`config.mk`:
```
export PLATFORM = ihp-sg13g2
export DESIGN_NAME = mips_main_control
export DESIGN_NICKNAME = d
export VERILOG_FILES = /design/src/rtl/mips_pkg.sv /design/src/rtl/mips_main_control.sv
export SDC_FILE = /design/constraint.sdc
export NUM_CORES = 1
export LEC_CHECK = 0
export ABC_AREA = 1
export BUFFER_PORTS_ARGS = -buffer_cell sg13g2_buf_2
export CAP_MARGIN = 20
export CORE_AREA = 20 20 83 86
export CTS_BUF_LIST = sg13g2_buf_8
export DETAILED_ROUTE_END_ITERATION = 7
export DIE_AREA = 0 0 103 106
export PLACE_DENSITY = 0.57
export SETUP_SLACK_MARGIN = 0.15
export SLEW_MARGIN = 30
export SYNTH_ARGS = -nofsm -noshare
export SYNTH_HDL_FRONTEND = slang
export SYNTH_SLANG_ARGS = --single-unit
```
`constraint.sdc`:
```
create_clock -name clk -period 1.1 [get_ports clk]
set_clock_uncertainty 0.05 [all_clocks]
set_input_delay 0.165 -clock clk [delete_from_list [all_inputs] [get_ports clk]]
set_output_delay 0.165 -clock clk [all_outputs]
set_load 0.05 [all_outputs]
```
`src/rtl/mips_pkg.sv`:
```
// Shared definitions for the multicycle MIPS main control unit: state encoding,
// opcode/funct constants, datapath select encodings and the control word.
package mips_pkg;

    typedef enum logic [3:0] {
        S_START    = 4'd0,
        S_FETCH    = 4'd1,
        S_DECODE   = 4'd2,
        S_MEMADR   = 4'd3,
        S_MEMREAD  = 4'd4,
        S_MEMWB    = 4'd5,
        S_MEMWRITE = 4'd6,
        S_EXEC     = 4'd7,
        S_ALUWB    = 4'd8,
        S_IMMEXEC  = 4'd9,
        S_IMMWB    = 4'd10,
        S_BRANCH   = 4'd11,
        S_JUMP     = 4'd12,
        S_JR       = 4'd13,
        S_HALT     = 4'd14
    } state_t;

    localparam logic [5:0] OP_RTYPE = 6'b000000;
    localparam logic [5:0] OP_LW    = 6'b100011;
    localparam logic [5:0] OP_SW    = 6'b101011;
    localparam logic [5:0] OP_ADDIU = 6'b001001;
    localparam logic [5:0] OP_BEQ   = 6'b000100;
    localparam logic [5:0] OP_J     = 6'b000010;
    localparam logic [5:0] FUNCT_JR = 6'b001000;

    localparam logic [1:0] ALU_ADD    = 2'b00;
    localparam logic [1:0] ALU_SUB    = 2'b01;
    localparam logic [1:0] ALU_FUNCT  = 2'b10;
    localparam logic [1:0] ALU_ADDIMM = 2'b11;

    localparam logic [1:0] SRCB_RT      = 2'b00;
    localparam logic [1:0] SRCB_FOUR    = 2'b01;
    localparam logic [1:0] SRCB_IMM     = 2'b10;
    localparam logic [1:0] SRCB_IMM_SH2 = 2'b11;

    localparam logic [1:0] PC_ALU    = 2'b00;
    localparam logic [1:0] PC_ALUOUT = 2'b01;
    localparam logic [1:0] PC_JUMP   = 2'b10;
    localparam logic [1:0] PC_RS     = 2'b11;

    typedef struct packed {
        logic       read;
        logic       write;
        logic [1:0] alu_op;
        logic       alu_src_a;
        logic [1:0] alu_src_b;
        logic [1:0] pc_source;
        logic       i_or_d;
        logic       ir_write;
        logic       reg_dst;
        logic       mem_to_reg;
        logic       reg_write;
        logic       pc_en;
        logic       active;
    } ctrl_t;

    // Quiescent control word: nothing strobed, machine still running.
    function automatic ctrl_t ctrl_idle();
        ctrl_t c;
        c        = '0;
        c.active = 1'b1;
        return c;
    endfunction

    // Dispatch target out of DECODE; unknown opcodes fall back to FETCH as a NOP.
    function automatic state_t decode_next(input logic [5:0] op, input logic [5:0] fn);
        state_t s;
        case (op)
            OP_LW, OP_SW: s = S_MEMADR;
            OP_RTYPE:     s = (fn == FUNCT_JR) ? S_JR : S_EXEC;
            OP_ADDIU:     s = S_IMMEXEC;
            OP_BEQ:       s = S_BRANCH;
            OP_J:         s = S_JUMP;
            default:      s = S_FETCH;
        endcase
        return s;
    endfunction

endpackage

```
`src/rtl/mips_main_control.sv`:
```
// Multicycle MIPS main control: Moore FSM sequencing fetch, decode and the
// per-class execute/writeback steps, with memory stalls and a jr-to-zero halt.
module mips_main_control
    import mips_pkg::*;
(
    input  logic       clk,
    input  logic       rst_n,
    input  logic [5:0] opcode,
    input  logic [5:0] funct,
    input  logic       zero,
    input  logic       jr_target_zero,
    input  logic       waitrequest,
    output logic       read,
    output logic       write,
    output logic [1:0] alu_op,
    output logic       alu_src_a,
    output logic [1:0] alu_src_b,
    output logic [1:0] pc_source,
    output logic       i_or_d,
    output logic       ir_write,
    output logic       reg_dst,
    output logic       mem_to_reg,
    output logic       reg_write,
    output logic       pc_en,
    output logic       active,
    output state_t     dbg_state
);

    // Memory handshake: read/write is a request held steady with its address
    // select; the access completes in the first cycle waitrequest is low, and
    // only then may the FSM leave the memory state.
    state_t state;
    state_t next_state;
    ctrl_t  ctrl;

    always_ff @(posedge clk or negedge rst_n) begin
        if (!rst_n) begin
            state <= S_START;
        end else begin
            state <= next_state;
        end
    end

    always_comb begin
        next_state = state;
        case (state)
            S_START:    next_state = S_FETCH;
            S_FETCH:    next_state = waitrequest ? S_FETCH : S_DECODE;
            S_DECODE:   next_state = decode_next(opcode, funct);
            S_MEMADR:   next_state = (opcode == OP_LW) ? S_MEMREAD : S_MEMWRITE;
            S_MEMREAD:  next_state = waitrequest ? S_MEMREAD : S_MEMWB;
            S_MEMWB:    next_state = S_FETCH;
            S_MEMWRITE: next_state = waitrequest ? S_MEMWRITE : S_FETCH;
            S_EXEC:     next_state = S_ALUWB;
            S_ALUWB:    next_state = S_FETCH;
            S_IMMEXEC:  next_state = S_IMMWB;
            S_IMMWB:    next_state = S_FETCH;
            S_BRANCH:   next_state = S_FETCH;
            S_JUMP:     next_state = S_FETCH;
            S_JR:       next_state = jr_target_zero ? S_HALT : S_FETCH;
            S_HALT:     next_state = S_HALT;
            default:    next_state = S_START;
        endcase
    end

    always_comb begin
        ctrl = ctrl_idle();
        case (state)
            S_FETCH: begin
                ctrl.read      = 1'b1;
                ctrl.i_or_d    = 1'b0;
                ctrl.alu_src_a = 1'b0;
                ctrl.alu_src_b = SRCB_FOUR;
                ctrl.alu_op    = ALU_ADD;
                ctrl.pc_source = PC_ALU;
                ctrl.ir_write  = !waitrequest;
                ctrl.pc_en     = !waitrequest;
            end
            S_DECODE: begin
                ctrl.alu_src_a = 1'b0;
                ctrl.alu_src_b = SRCB_IMM_SH2;
                ctrl.alu_op    = ALU_ADD;
            end
            S_MEMADR: begin
                ctrl.alu_src_a = 1'b1;
                ctrl.alu_src_b = SRCB_IMM;
                ctrl.alu_op    = ALU_ADD;
            end
            S_MEMREAD: begin
                ctrl.read   = 1'b1;
                ctrl.i_or_d = 1'b1;
            end
            S_MEMWB: begin
                ctrl.reg_write  = 1'b1;
                ctrl.reg_dst    = 1'b0;
                ctrl.mem_to_reg = 1'b1;
            end
            S_MEMWRITE: begin
                ctrl.write  = 1'b1;
                ctrl.i_or_d = 1'b1;
            end
            S_EXEC: begin
                ctrl.alu_src_a = 1'b1;
                ctrl.alu_src_b = SRCB_RT;
                ctrl.alu_op    = ALU_FUNCT;
            end
            S_ALUWB: begin
                ctrl.reg_write  = 1'b1;
                ctrl.reg_dst    = 1'b1;
                ctrl.mem_to_reg = 1'b0;
            end
            S_IMMEXEC: begin
                ctrl.alu_src_a = 1'b1;
                ctrl.alu_src_b = SRCB_IMM;
                ctrl.alu_op    = ALU_ADDIMM;
            end
            S_IMMWB: begin
                ctrl.reg_write  = 1'b1;
                ctrl.reg_dst    = 1'b0;
                ctrl.mem_to_reg = 1'b0;
            end
            // The branch target was parked in ALUOut during DECODE.
            S_BRANCH: begin
                ctrl.alu_src_a = 1'b1;
                ctrl.alu_src_b = SRCB_RT;
                ctrl.alu_op    = ALU_SUB;
                ctrl.pc_source = PC_ALUOUT;
                ctrl.pc_en     = zero;
            end
            S_JUMP: begin
                ctrl.pc_source = PC_JUMP;
                ctrl.pc_en     = 1'b1;
            end
            S_JR: begin
                ctrl.pc_source = PC_RS;
                ctrl.pc_en     = 1'b1;
            end
            S_HALT: begin
                ctrl.active = 1'b0;
            end
            default: ctrl = ctrl_idle();
        endcase
    end

    assign read       = ctrl.read;
    assign write      = ctrl.write;
    assign alu_op     = ctrl.alu_op;
    assign alu_src_a  = ctrl.alu_src_a;
    assign alu_src_b  = ctrl.alu_src_b;
    assign pc_source  = ctrl.pc_source;
    assign i_or_d     = ctrl.i_or_d;
    assign ir_write   = ctrl.ir_write;
    assign reg_dst    = ctrl.reg_dst;
    assign mem_to_reg = ctrl.mem_to_reg;
    assign reg_write  = ctrl.reg_write;
    assign pc_en      = ctrl.pc_en;
    assign active     = ctrl.active;
    assign dbg_state  = state;

endmodule

```
# [Yosys cells after proc, flatten, opt, wreduce, memory -nomap -nowiden]
# Index checks and enable logic that the tools add are counted.
[op_classes] eq_ne=20 muxes=17 n_reduce_logical=8
[op_table] operator="case mux 4 bit (10 select lines)" count=1
[op_table] operator="case mux 5 bit (6 select lines)" count=1
[op_table] operator="equality test 4 bit, second input constant" count=7
[op_table] operator="case mux 4 bit (5 select lines)" count=1
[op_table] operator="equality test 4 x 3 -> 1 bit, second input constant" count=4
[op_table] operator="equality test 6 x 4 -> 1 bit, second input constant" count=2
[op_table] operator="equality test 6 bit, second input constant" count=2
[op_table] operator="case mux 3 bit (3 select lines)" count=1
[op_table] operator="equality test 4 x 2 -> 1 bit, second input constant" count=2
[op_table] operator="2-to-1 mux 4 bit" count=2
[op_table] operator="OR reduction 2 bit" count=4
[op_table] operator="equality test 6 x 2 -> 1 bit, second input constant" count=1
[op_table] operator="equality test 6 x 3 -> 1 bit, second input constant" count=1
[op_table] operator="logical NOT 6 bit" count=1
[op_table] operator="2-to-1 mux 1 bit" count=6
[op_table] operator="case mux 2 bit (3 select lines)" count=1
[op_table] operator="OR reduction 6 bit" count=1
[op_table] operator="equality test 4 x 1 -> 1 bit, second input constant" count=1
[op_table] operator="logical NOT 4 bit" count=1
[op_table] operator="2-to-1 mux 2 bit" count=2
[op_table] operator="2-to-1 mux 3 bit" count=1
[op_table] operator="case mux 1 bit (3 select lines)" count=1
[op_table] operator="logical NOT 1 bit" count=1
[word_totals] reg_bits=4 input_bits=17 out_inout_bits=20 elab_cells=46

# [Depth between registers and ports, before layout]
# Gate-level depths: netlist (run 1).
[depth] ltp_word=4 mapped_depth=8 mapped_depth_nobuf=8

# [Worst setup path before layout (run 1)]
# No wires, ideal clock.
[synth_timing] path_type="register -> output" start="reg state[3] (netlist: dbg_state[3])" end="out alu_src_a" arrival_time_ns=1.273 required_time_ns=0.885 setup_slack_ns=-0.388 path_stages_with_launch=7 n_path_buf=0 cell_sequence="dfrbpq_1 inv_2 nor2_1 inv_1 nor2_1 inv_1 o21ai_1"
[synth_via] elab_chain_len=2 elab_cells_between_ends=7 cone_classes="eq/ne: 6; mux: 1"
[synth_rtl] element="start: declaration" line_no="mips_main_control.sv:32" text="state_t state;"
[synth_rtl] element="start signal: assignment" line_no="mips_main_control.sv:40" text="state <= next_state;"
[synth_rtl] element="equality test 4 bit, or another cell as far along" line_no="mips_main_control.sv:68" text="case (state)"
[synth_rtl] element="case mux 5 bit (6 select lines) *" line_no="mips_main_control.sv:68"
[synth_rtl] element="end: declaration" line_no="mips_main_control.sv:16" text="output logic alu_src_a,"
# Every way passes the cells marked *; elsewhere a longest branch is shown, timed or not.

# [Worst setup path in the final report (run 1)]
[layout_timing] start="reg state[0] (netlist: dbg_state[0])" end="out pc_en"
[layout_via] elab_chain_len=3 elab_cells_between_ends=6 cone_classes="eq/ne: 4; mux: 1; reduce/logical: 1"
[layout_rtl] element="equality test 4 bit" line_no="mips_main_control.sv:68"
[layout_rtl] element="OR reduction 2 bit (no source line)"
[layout_rtl] element="case mux 1 bit (3 select lines) *" line_no="mips_main_control.sv:68"
[layout_rtl] element="end: declaration" line_no="mips_main_control.sv:24" text="output logic pc_en,"
# Marked as above.

==> run_results.csv, run 1 <==
group,metric,value,unit
run_status,outcome,"complete, no violations",
final_layout,n_antenna_cell,0,
worst_setup_path,r2r_cells,7,
routing,wl_per_cell,20.4,um
yosys,synth_cell_types,15,
worst_setup_path,cp_cell_sequence,"inv_8, nor2_2, nand2_2, nor2_2, nand2b_2, buf_8",
yosys,netlist_instances,102,
yosys,synth_top_area_share,19.9,%
worst_setup_path,path_class,"reg -> out",
worst_setup_path,rr_endpoint,"dbg_state[2]",
worst_setup_path,crit_top_cell,"nor2_2",
worst_setup_path,required,0.88,ns
worst_setup_path,cp-startpoint,"dbg_state[0]",
timing,finalSetupViolCount,0,
final_layout,final_nets,178,
worst_setup_path,ff2ff_setup_slack,0.14,ns
cts,clock_latency,0.12,ns
die,rows,16,
die,dieWidth,103,um
power,power_leakage,141,nW
timing,holdWs,0.192,ns
cts,cts_root_buf,"buf_8",
global_routing,grt_pass1_vias,823,
place,portBuffers,36,
timing,fin_crit_sh,98.3,%
final_layout,syn2layout_area_growth,78.6,%
power,p_per_area,1160,mW/mm2
worst_setup_path,end_kind,"output pin",
routing,ant_nets,0,
cts,clockBufferDepth,2,
yosys,synthTopCellsByArea,"dfrbpq_1, nor2_1, nand2_1",
yosys,ys_ff_latch,4,
timing,hold_viol,0,
run,cap_violations,0,
timing,setup_ws,0.0192,ns
worst_setup_path,arrival,0.87,ns
cts,clkTransAtPathRegs,0.02,ns
yosys,syn_area,985,um2
place,preCtsSetupSlack,0.111,ns
worst_setup_path,rr_startpoint,"dbg_state[0]",
global_routing,grt_pass1_wl,4.93,mm
global_routing,antenna_found_initial,0,
worst_setup_path,slowest_stage,"dfrbpq_2",
yosys,syn_nets,119,
cts,cts_tree,"done",
timing,final.setup.tns,0,ns
cts,cts_buffers,3,
place,place.gp.congestion,0.566,
routing,vias,797,
cts,cts_max_level,1,
timing,fmax,0.925,GHz
yosys,synth_common_cells,"nor2_1, nand2_1, inv_1",
cts,cts_sinks,4,
final_layout,largest_reg_flops,4,
yosys,synth.most_common_cell,"nor2_1",
die,tap_cells,0,
die,die_area,0.0109,mm2
worst_setup_path,crit_family,"simple AND/OR/NAND/NOR gates",
worst_setup_path,path_max_fanout,4,
die,start_util,26.1,%
timing,grt_setup_unrepaired,"yes",
cts,ctsHoldBuffers,0,
timing,tightest_slew,0.158,ns
yosys,yosysWarnings,1,
global_routing,grtUsageTotal,4.11,%
timing,final_max_slew_viol_count,0,
die,core_area,0.00377,mm2
worst_setup_path,crit_path_start_kind,"register",
yosys,yosysSeqAreaShare,19.9,%
timing,drv_fanout,0,
yosys,syn_area_per_cell,9.66,um2
yosys,ys.flop_type,"dfrbpq_1",
worst_setup_path,critPathMaxStageDelay,0.22,ns
die,dieHeight,106,um
routing,drc_errors,0,
final_layout,n_fill_cell,240,
timing,finalWorstPathRequiredPeriod,1.08,ns
routing,drt-total-wl,3.24,mm
final_layout,drive_gt1_share,50.9,%
routing,drtIter0Drc,39,
hold_path,hp-class,"in -> async",
yosys,yosysTopAreaCell,"dfrbpq_1",
routing,dr.pass1.iters,4,
place,dpl.hpwl,2.64,mm
global_routing,grt_max_degree,7,
die,boundaryPins,37,
timing,slew_headroom,93.7,%
worst_setup_path,critPathBufInv,2,
routing,viasPerCell,5.01,
power,max-vdd-ir-drop,4.93,mV
global_routing,gr-total-overflow,0,
[cells in the final DEF (no fill, tap or decap)]
master    synthesis  final
buf_4             0      7
inv_2             4      6
nor3_2            0      1
nand3_1           5      5
inv_1            10      6
buf_1             0     16
nand2_2           5     13
buf_8             0     11
nor2b_1           3      3
nor3_1            3      2
nor2_2            5     12
a21oi_1           4      4
buf_2             0     23
inv_4             0      2
o21ai_1           6      6
dfrbpq_2          0      4
inv_8             1      1
nand2b_2          0      1
nand2b_1          4      3
nor2_1           26     19
nand4_1           1      1
nand2_1          21     13
[worst max-delay path by stage]
stage          endpoint  slack, ns  cells after the start
2_1_floorplan     pc_en      -0.09                      5
3_3_place_gp      pc_en       0.15                      6
3_5_place_dp      pc_en       0.11                      6
4_1_cts            read       0.05                      6
5_1_grt           pc_en      -0.04                      6
6_report          pc_en       0.02                      6
[routing by layer]
layer	track usage, %	vias up	routed length [um]
Metal5	0	-	0
Metal4	0.0920	0	65
Metal3	6.35	21	1530
Metal2	10.7	343	1640
Metal1	-	433	-
[through the flow]
step / cell area, um2 / cells / util (%) / power (mW)
2_1_floorplan: 1030 / 102 / - / 1.12
3_3_place_gp: 1360 / 138 / 35.9 / 1.43
3_5_place_dp: 1360 / 138 / 35.9 / 1.43
4_1_cts: 1670 / 154 / 44.1 / 1.97
5_1_grt: 1760 / 159 / 46.6 / 2.15
6_report: 1760 / 159 / 46.6 / 2.03
[power breakdown]
group	internal, mW	total, mW	switching [mW]
sequential	0.294	0.364	0.0707
clock	0.199	0.247	0.0475
combinational	0.552	1.42	0.870
total	1.05	2.03	0.988
[layout make-up]
type / instances / area, um2 / share of cell area, %
clock buffer: 3 / 70.8 / 4.02
multi-input combinational: 83 / 755 / 42.9
timing repair buffer: 54 / 615 / 34.9
inverter: 15 / 116 / 6.60
sequential: 4 / 203 / 11.5
[timing repair]
item	CTS	global route
resized for setup	25	11
endpoints found under the setup margin	13	19
setup buffers	13	5
pin swaps	4	4
[logic make-up after synthesis]
family | count (synthesis) | share of synthesized area [%]
simple gates | 73 | 60.6
buf+inv | 15 | 10.3
compound gates | 10 | 9.21
flops | 4 | 19.9
No activity file was read; power rests on OpenSTA's default activity.
==> run 2: changes to the inputs <==
--- a/config.mk
+++ b/config.mk
@@ -9,7 +9,7 @@
 export BUFFER_PORTS_ARGS = -buffer_cell sg13g2_buf_2
 export CAP_MARGIN = 20
 export CORE_AREA = 20 20 83 86
-export CTS_BUF_LIST = sg13g2_buf_8
+export CTS_BUF_LIST = sg13g2_buf_16
 export DETAILED_ROUTE_END_ITERATION = 7
 export DIE_AREA = 0 0 103 106
 export PLACE_DENSITY = 0.57
==> run 2 against run 1 <==
Clock-buffer cell count unchanged. Core utilization up 3.5 points. Clock power up 90%. Maximum frequency up 0.38%. Largest power group unchanged. Highest routed layer unchanged.
==> run_results.csv, run 2 (same netlist as run 1, synthesis figures left out) <==
group,metric,value,unit
global_routing,grt_pass1_vias,852,
routing,route.metal3.wl,1.53,mm
timing,slew_headroom,93.9,%
routing,drt-total-wl,3.51,mm
timing,fin_crit_sh,97.9,%
routing,dr.pass1.iters,4,
timing,final_max_slew_viol_count,0,
worst_setup_path,cp_cell_sequence,"inv_4, nor2_2, nand2_1, o21ai_1, buf_4",
global_routing,gr-total-overflow,0,
run,cap_violations,0,
cts,clockBufferDepth,2,
power,total_power,2.36,mW
power,max-vdd-ir-drop,7.35,mV
die,tap_cells,0,
die,dieWidth,103,um
global_routing,grt_max_degree,7,
timing,fmax,0.929,GHz
cts,cts_max_level,1,
place,dpl.hpwl,2.64,mm
routing,viasPerCell,5.07,
die,start_util,26.1,%
routing,vias,832,
power,power_leakage,134,nW
cts,clock_latency,0.12,ns
timing,holdWs,0.201,ns
routing,drc_errors,0,
final_layout,final_common_cell,"buf_2",
worst_setup_path,required,0.88,ns
die,core_area,0.00377,mm2
die,dieHeight,106,um
worst_setup_path,arrival,0.86,ns
run_status,outcome,"complete, no violations",
place,portBuffers,36,
timing,drv_fanout,0,
routing,ant_nets,0,
timing,tightest_slew,0.154,ns
hold_path,hp-class,"in -> async",
final_layout,final_nets,183,
die,boundaryPins,37,
worst_setup_path,slowest_stage,"dfrbpq_2",
worst_setup_path,crit_family,"buffers and inverters",
final_layout,drive_gt1_share,53.7,%
global_routing,antenna_found_initial,0,
worst_setup_path,end_kind,"output pin",
cts,cts_sinks,4,
cts,cts_buffers,3,
timing,hold_viol,0,
final_layout,syn2layout_area_growth,91.9,%
cts,cts_tree,"done",
worst_setup_path,path_max_fanout,4,
final_layout,n_antenna_cell,0,
power,p_per_area,1250,mW/mm2
cts,ctsHoldBuffers,0,
timing,finalWorstPathRequiredPeriod,1.08,ns
routing,dr_wl_metal4,178,um
worst_setup_path,critPathMaxStageDelay,0.22,ns
final_layout,mostFrequentLayoutCells,"buf_2, buf_1, nor2_1",
global_routing,grt_pass1_wl,5.21,mm
routing,wl_metal2,1.81,mm
worst_setup_path,critPathBufInv,2,
routing,wl_per_cell,21.4,um
worst_setup_path,path_class,"reg -> out",
place,dpl-instance-area,0.00136,mm2
final_layout,design_area,0.00189,mm2
cts,cts_root_buf,"buf_16",
routing,top_layer,"Metal4",
place,place.gp.congestion,0.566,
timing,grt_setup_unrepaired,"yes",
global_routing,grtUsageTotal,4.32,%
final_layout,largest_reg_flops,4,
worst_setup_path,crit_path_start_kind,"register",
die,die_area,0.0109,mm2
routing,drtIter0Drc,43,
cts,clkTransAtPathRegs,0.02,ns
die,rows,16,
timing,finalSetupViolCount,0,
==> run 2: changes by cell type in the layout (fill, tap and decap cells not counted), moves of 2 or more <==
| cell | change |
|---|---|
| nor2_1 | -3 |
| nand2_2 | -2 |
| nand2_1 | +2 |
| buf_8 | -2 |
| buf_16 | +3 |
| nor2_2 | +3 |
| buf_2 | +4 |
==> run 2: per-stage QoR <==
stage / TNS, ns / setup slack, ns / util (%) / instances
after floorplan: -0.191 / -0.0921 / - / 102
after global placement: 0 / 0.146 / 35.9 / 138
after detailed placement: 0 / 0.111 / 35.9 / 138
after CTS: 0 / 0.0599 / 46.7 / 159
after global routing: -0.0667 / -0.0248 / 50.1 / 164
final: 0 / 0.0233 / 50.1 / 164
==> run 2: repair_timing <==
item | 4_1_cts | 5_1_grt
resized for setup | 24 | 19
pin swaps | 5 | 9
endpoints found under the hold margin | 0 | 0
endpoints found under the setup margin | 13 | 19
setup buffers | 18 | 5
==> run 2: worst reg2reg max path: stages, from the launching register on <==
cell and delay (ns):
dfrbpq_2 0.21, nor2_2 0.11, buf_1 0.09, nand2_1 0.08, nor2_1 0.15, nand2_1 0.08, nand2_1 0.04, nor2_1 0.04
nand2_2 0.03
==> run 2: final timing paths <==
path                              start           end  slack [ns]  cells past startpoint
max                        dbg_state[3]     alu_op[1]        0.02                      5
min                               rst_n  dbg_state[2]        0.20                      1
max reg2reg                dbg_state[2]  dbg_state[1]        0.09                      8
min reg2reg                dbg_state[1]  dbg_state[0]        0.50                      4
max in group asynchronous         rst_n  dbg_state[0]        0.78                      1
min in group clk            waitrequest  dbg_state[0]        0.28                      4
==> run 2: report_power, final <==
group	internal, mW	switching (mW)
Clock	0.395	0.0753
Combinational	0.618	0.909
Sequential	0.294	0.0689
Total	1.31	1.05
==> run 2: per-layer routing <==
metal	vias to the layer above	GRT usage (%)
Metal1	443	-
Metal2	362	11.0
Metal3	27	6.71
Metal4	0	0.184
Metal5	-	0
==> run 2: layout make-up <==
class                      instances  area, um2
fill                             241       1880
multi-input combinational         83        766
timing repair buffer              59        668
sequential                         4        203
clock buffer                       3        136
inverter                          15        118
==> run 3: changes to the inputs <==
--- a/config.mk
+++ b/config.mk
@@ -8,11 +8,14 @@
 export ABC_AREA = 1
 export BUFFER_PORTS_ARGS = -buffer_cell sg13g2_buf_2
 export CAP_MARGIN = 20
-export CORE_AREA = 20 20 83 86
+export CELL_PAD_IN_SITES_DETAIL_PLACEMENT = 1
+export CELL_PAD_IN_SITES_GLOBAL_PLACEMENT = 1
+export CORE_AREA = 18 18 81 84
 export CTS_BUF_LIST = sg13g2_buf_16
 export DETAILED_ROUTE_END_ITERATION = 7
-export DIE_AREA = 0 0 103 106
-export PLACE_DENSITY = 0.57
+export DIE_AREA = 0 0 99 102
+export GPL_TIMING_DRIVEN = 0
+export PLACE_DENSITY = 0.77
 export SETUP_SLACK_MARGIN = 0.15
 export SLEW_MARGIN = 30
 export SYNTH_ARGS = -nofsm -noshare
==> run 3 against run 2 <==
The run now ends with negative setup slack unresolved. Combinational power increased by 9%. Global-route usage increased by 0.72 points. First-iteration DRC count decreased by 14%. Critical path type unchanged. Critical path depth unchanged. Clock power about the same. Sequential power about the same.
==> run_results.csv, run 3 (same netlist as run 1, synthesis figures left out) <==
group,metric,value,unit
cts,cts_tree,"done",
die,boundaryPins,37,
timing,drv_fanout,0,
cts,cts_max_level,1,
final_layout,seq_area,203,um2
die,start_util,24.6,%
final_layout,multiInputGateArea,755,um2
power,clock_power_share,18.7,%
global_routing,gr-total-overflow,0,
worst_setup_path,rr_endpoint,"dbg_state[1]",
global_routing,grtUsageTotal,5.04,%
global_routing,grt_pass1_wl,5.61,mm
power,combinationalPowerShare,66.7,%
routing,drtIter0Drc,37,
power,p_sw,1.10,mW
run_status,violations,"negative setup slack",
cts,cts_buffers,3,
final_layout,largest_reg_flops,4,
cts,cts_root_buf,"buf_16",
run_status,outcome,"finished with violations",
worst_setup_path,rr_startpoint,"dbg_state[0]",
timing,grt_setup_unrepaired,"yes",
timing,final_max_slew_viol_count,0,
timing,fin_crit_sh,100,%
worst_setup_path,ff2ff_setup_slack,0.04,ns
worst_setup_path,slowest_stage,"dfrbpq_2",
timing,holdWs,0.191,ns
worst_setup_path,cp_cell_sequence,"inv_8, nor2_2, nand2_1, o21ai_1, buf_4",
die,rows,17,
cts,clkTransAtPathRegs,0.02,ns
routing,viasPerCell,5.07,
routing,vias,872,
final_layout,mostFrequentLayoutCells,"buf_2, buf_1, nor2_1",
die,tap_cells,0,
global_routing,grt_pass1_vias,871,
worst_setup_path,r2r_cells,11,
power,internal_power,1.40,mW
cts,clockBufferDepth,2,
power,max-vdd-ir-drop,12.5,mV
final_layout,n_fill_cell,319,
timing,hold_viol,0,
timing,finalWorstPathRequiredPeriod,1.10,ns
worst_setup_path,required,0.88,ns
final_layout,design_area,0.00200,mm2
timing,slew_headroom,93.4,%
cts,clock_latency,0.12,ns
power,total_power,2.50,mW
final_layout,drive_gt1_share,50.6,%
final_layout,n_antenna_cell,0,
run,cap_violations,0,
routing,dr.pass1.iters,4,
die,dieWidth,99,um
worst_setup_path,critPathMaxStageDelay,0.22,ns
worst_setup_path,crit_path_start_kind,"register",
global_routing,grt_max_degree,7,
die,die_area,0.0101,mm2
power,p_per_area,1250,mW/mm2
worst_setup_path,end_kind,"output pin",
final_layout,final_nets,191,
cts,cts_sinks,4,
final_layout,syn2layout_area_growth,103,%
place,dpl.hpwl,2.73,mm
place,dpl-instance-area,0.00136,mm2
power,power_leakage,124,nW
routing,drt-total-wl,3.87,mm
timing,setup_ws,-0.00163,ns
place,place.gp.congestion,0.545,
timing,fmax,0.908,GHz
routing,wl_per_cell,22.5,um
timing,finalSetupViolCount,1,
hold_path,hp-class,"in -> async",
timing,final.setup.tns,-0.00163,ns
die,dieHeight,102,um
worst_setup_path,path_class,"reg -> out",
power,seq_power_share,14.6,%
power,p_sw_share,44.1,%
routing,ant_nets,0,
global_routing,antenna_found_initial,0,
final_layout,final_common_cell,"buf_2",
timing,tightest_slew,0.166,ns
die,core_area,0.00401,mm2
routing,drc_errors,0,
worst_setup_path,path_max_fanout,4,
worst_setup_path,arrival,0.89,ns
place,portBuffers,36,
-- run 3: changes by cell type in the layout (fill, tap and decap cells not counted), moves of 2 or more --
cell	change
buf_8	+4
nor2_1	+2
nor2_2	-2
buf_1	+6
-- run 3: final cells by class --
class,count,share of cell area (%)
clock buffers,3,6.81
inverters,15,6.17
multi-input cells,83,37.7
flip-flops and latches,4,10.2
repair buffers,67,39.1
-- run 3: timing repair --
action                                  4_1_cts  5_1_grt
cloned                                        0        0
pin swaps                                     7       10
endpoints found under the hold margin         0        0
hold buffers                                  0        0
resized for setup                            27       17
endpoints found under the setup margin       13       19
setup buffers                                19       12
-- run 3: worst max-delay path by stage --
stage,startpoint,end,cells past startpoint
after global placement,dbg_state[0],pc_en,6
final,dbg_state[0],alu_op[1],5
after CTS,dbg_state[0],read,6
after global routing,dbg_state[0],reg_write,6
after detailed placement,dbg_state[0],pc_en,6
after floorplan,dbg_state[0],pc_en,5
-- run 3: per-stage QoR --
step	setup slack, ns	std cells	utilization (%)
finish	-0.00163	172	49.9
floorplan	-0.0921	102	-
global route	-0.0634	172	49.9
CTS	0.0306	160	45.0
detailed placement	0.0622	138	33.8
global placement	0.0862	138	33.8
-- run 3: worst max-delay path: cells and delay by family, from the launching register on --
kind | cells | cell delay (ns)
flip-flops | 1 | 0.22
buffers and inverters | 2 | 0.22
AND/OR/NAND/NOR | 2 | 0.22
AO/OA/AOI/OAI | 1 | 0.10
-- run 3: per-layer routing --
layer	vias to the layer above	wire length, um	GRT usage (%)
Metal1	456	-	-
Metal2	402	2120	13.3
Metal3	14	1690	7.43
Metal4	0	60	0
Metal5	-	0	0
-- run 3: power by group through the flow --
stage | registers [mW] | logic [mW] | clock network (mW)
3_3_place_gp | 0.376 | 1.05 | 0
6_report | 0.365 | 1.67 | 0.469
5_1_grt | 0.373 | 1.79 | 0.482
4_1_cts | 0.363 | 1.45 | 0.473
3_5_place_dp | 0.379 | 1.06 | 0
2_1_floorplan | 0.454 | 0.669 | 0
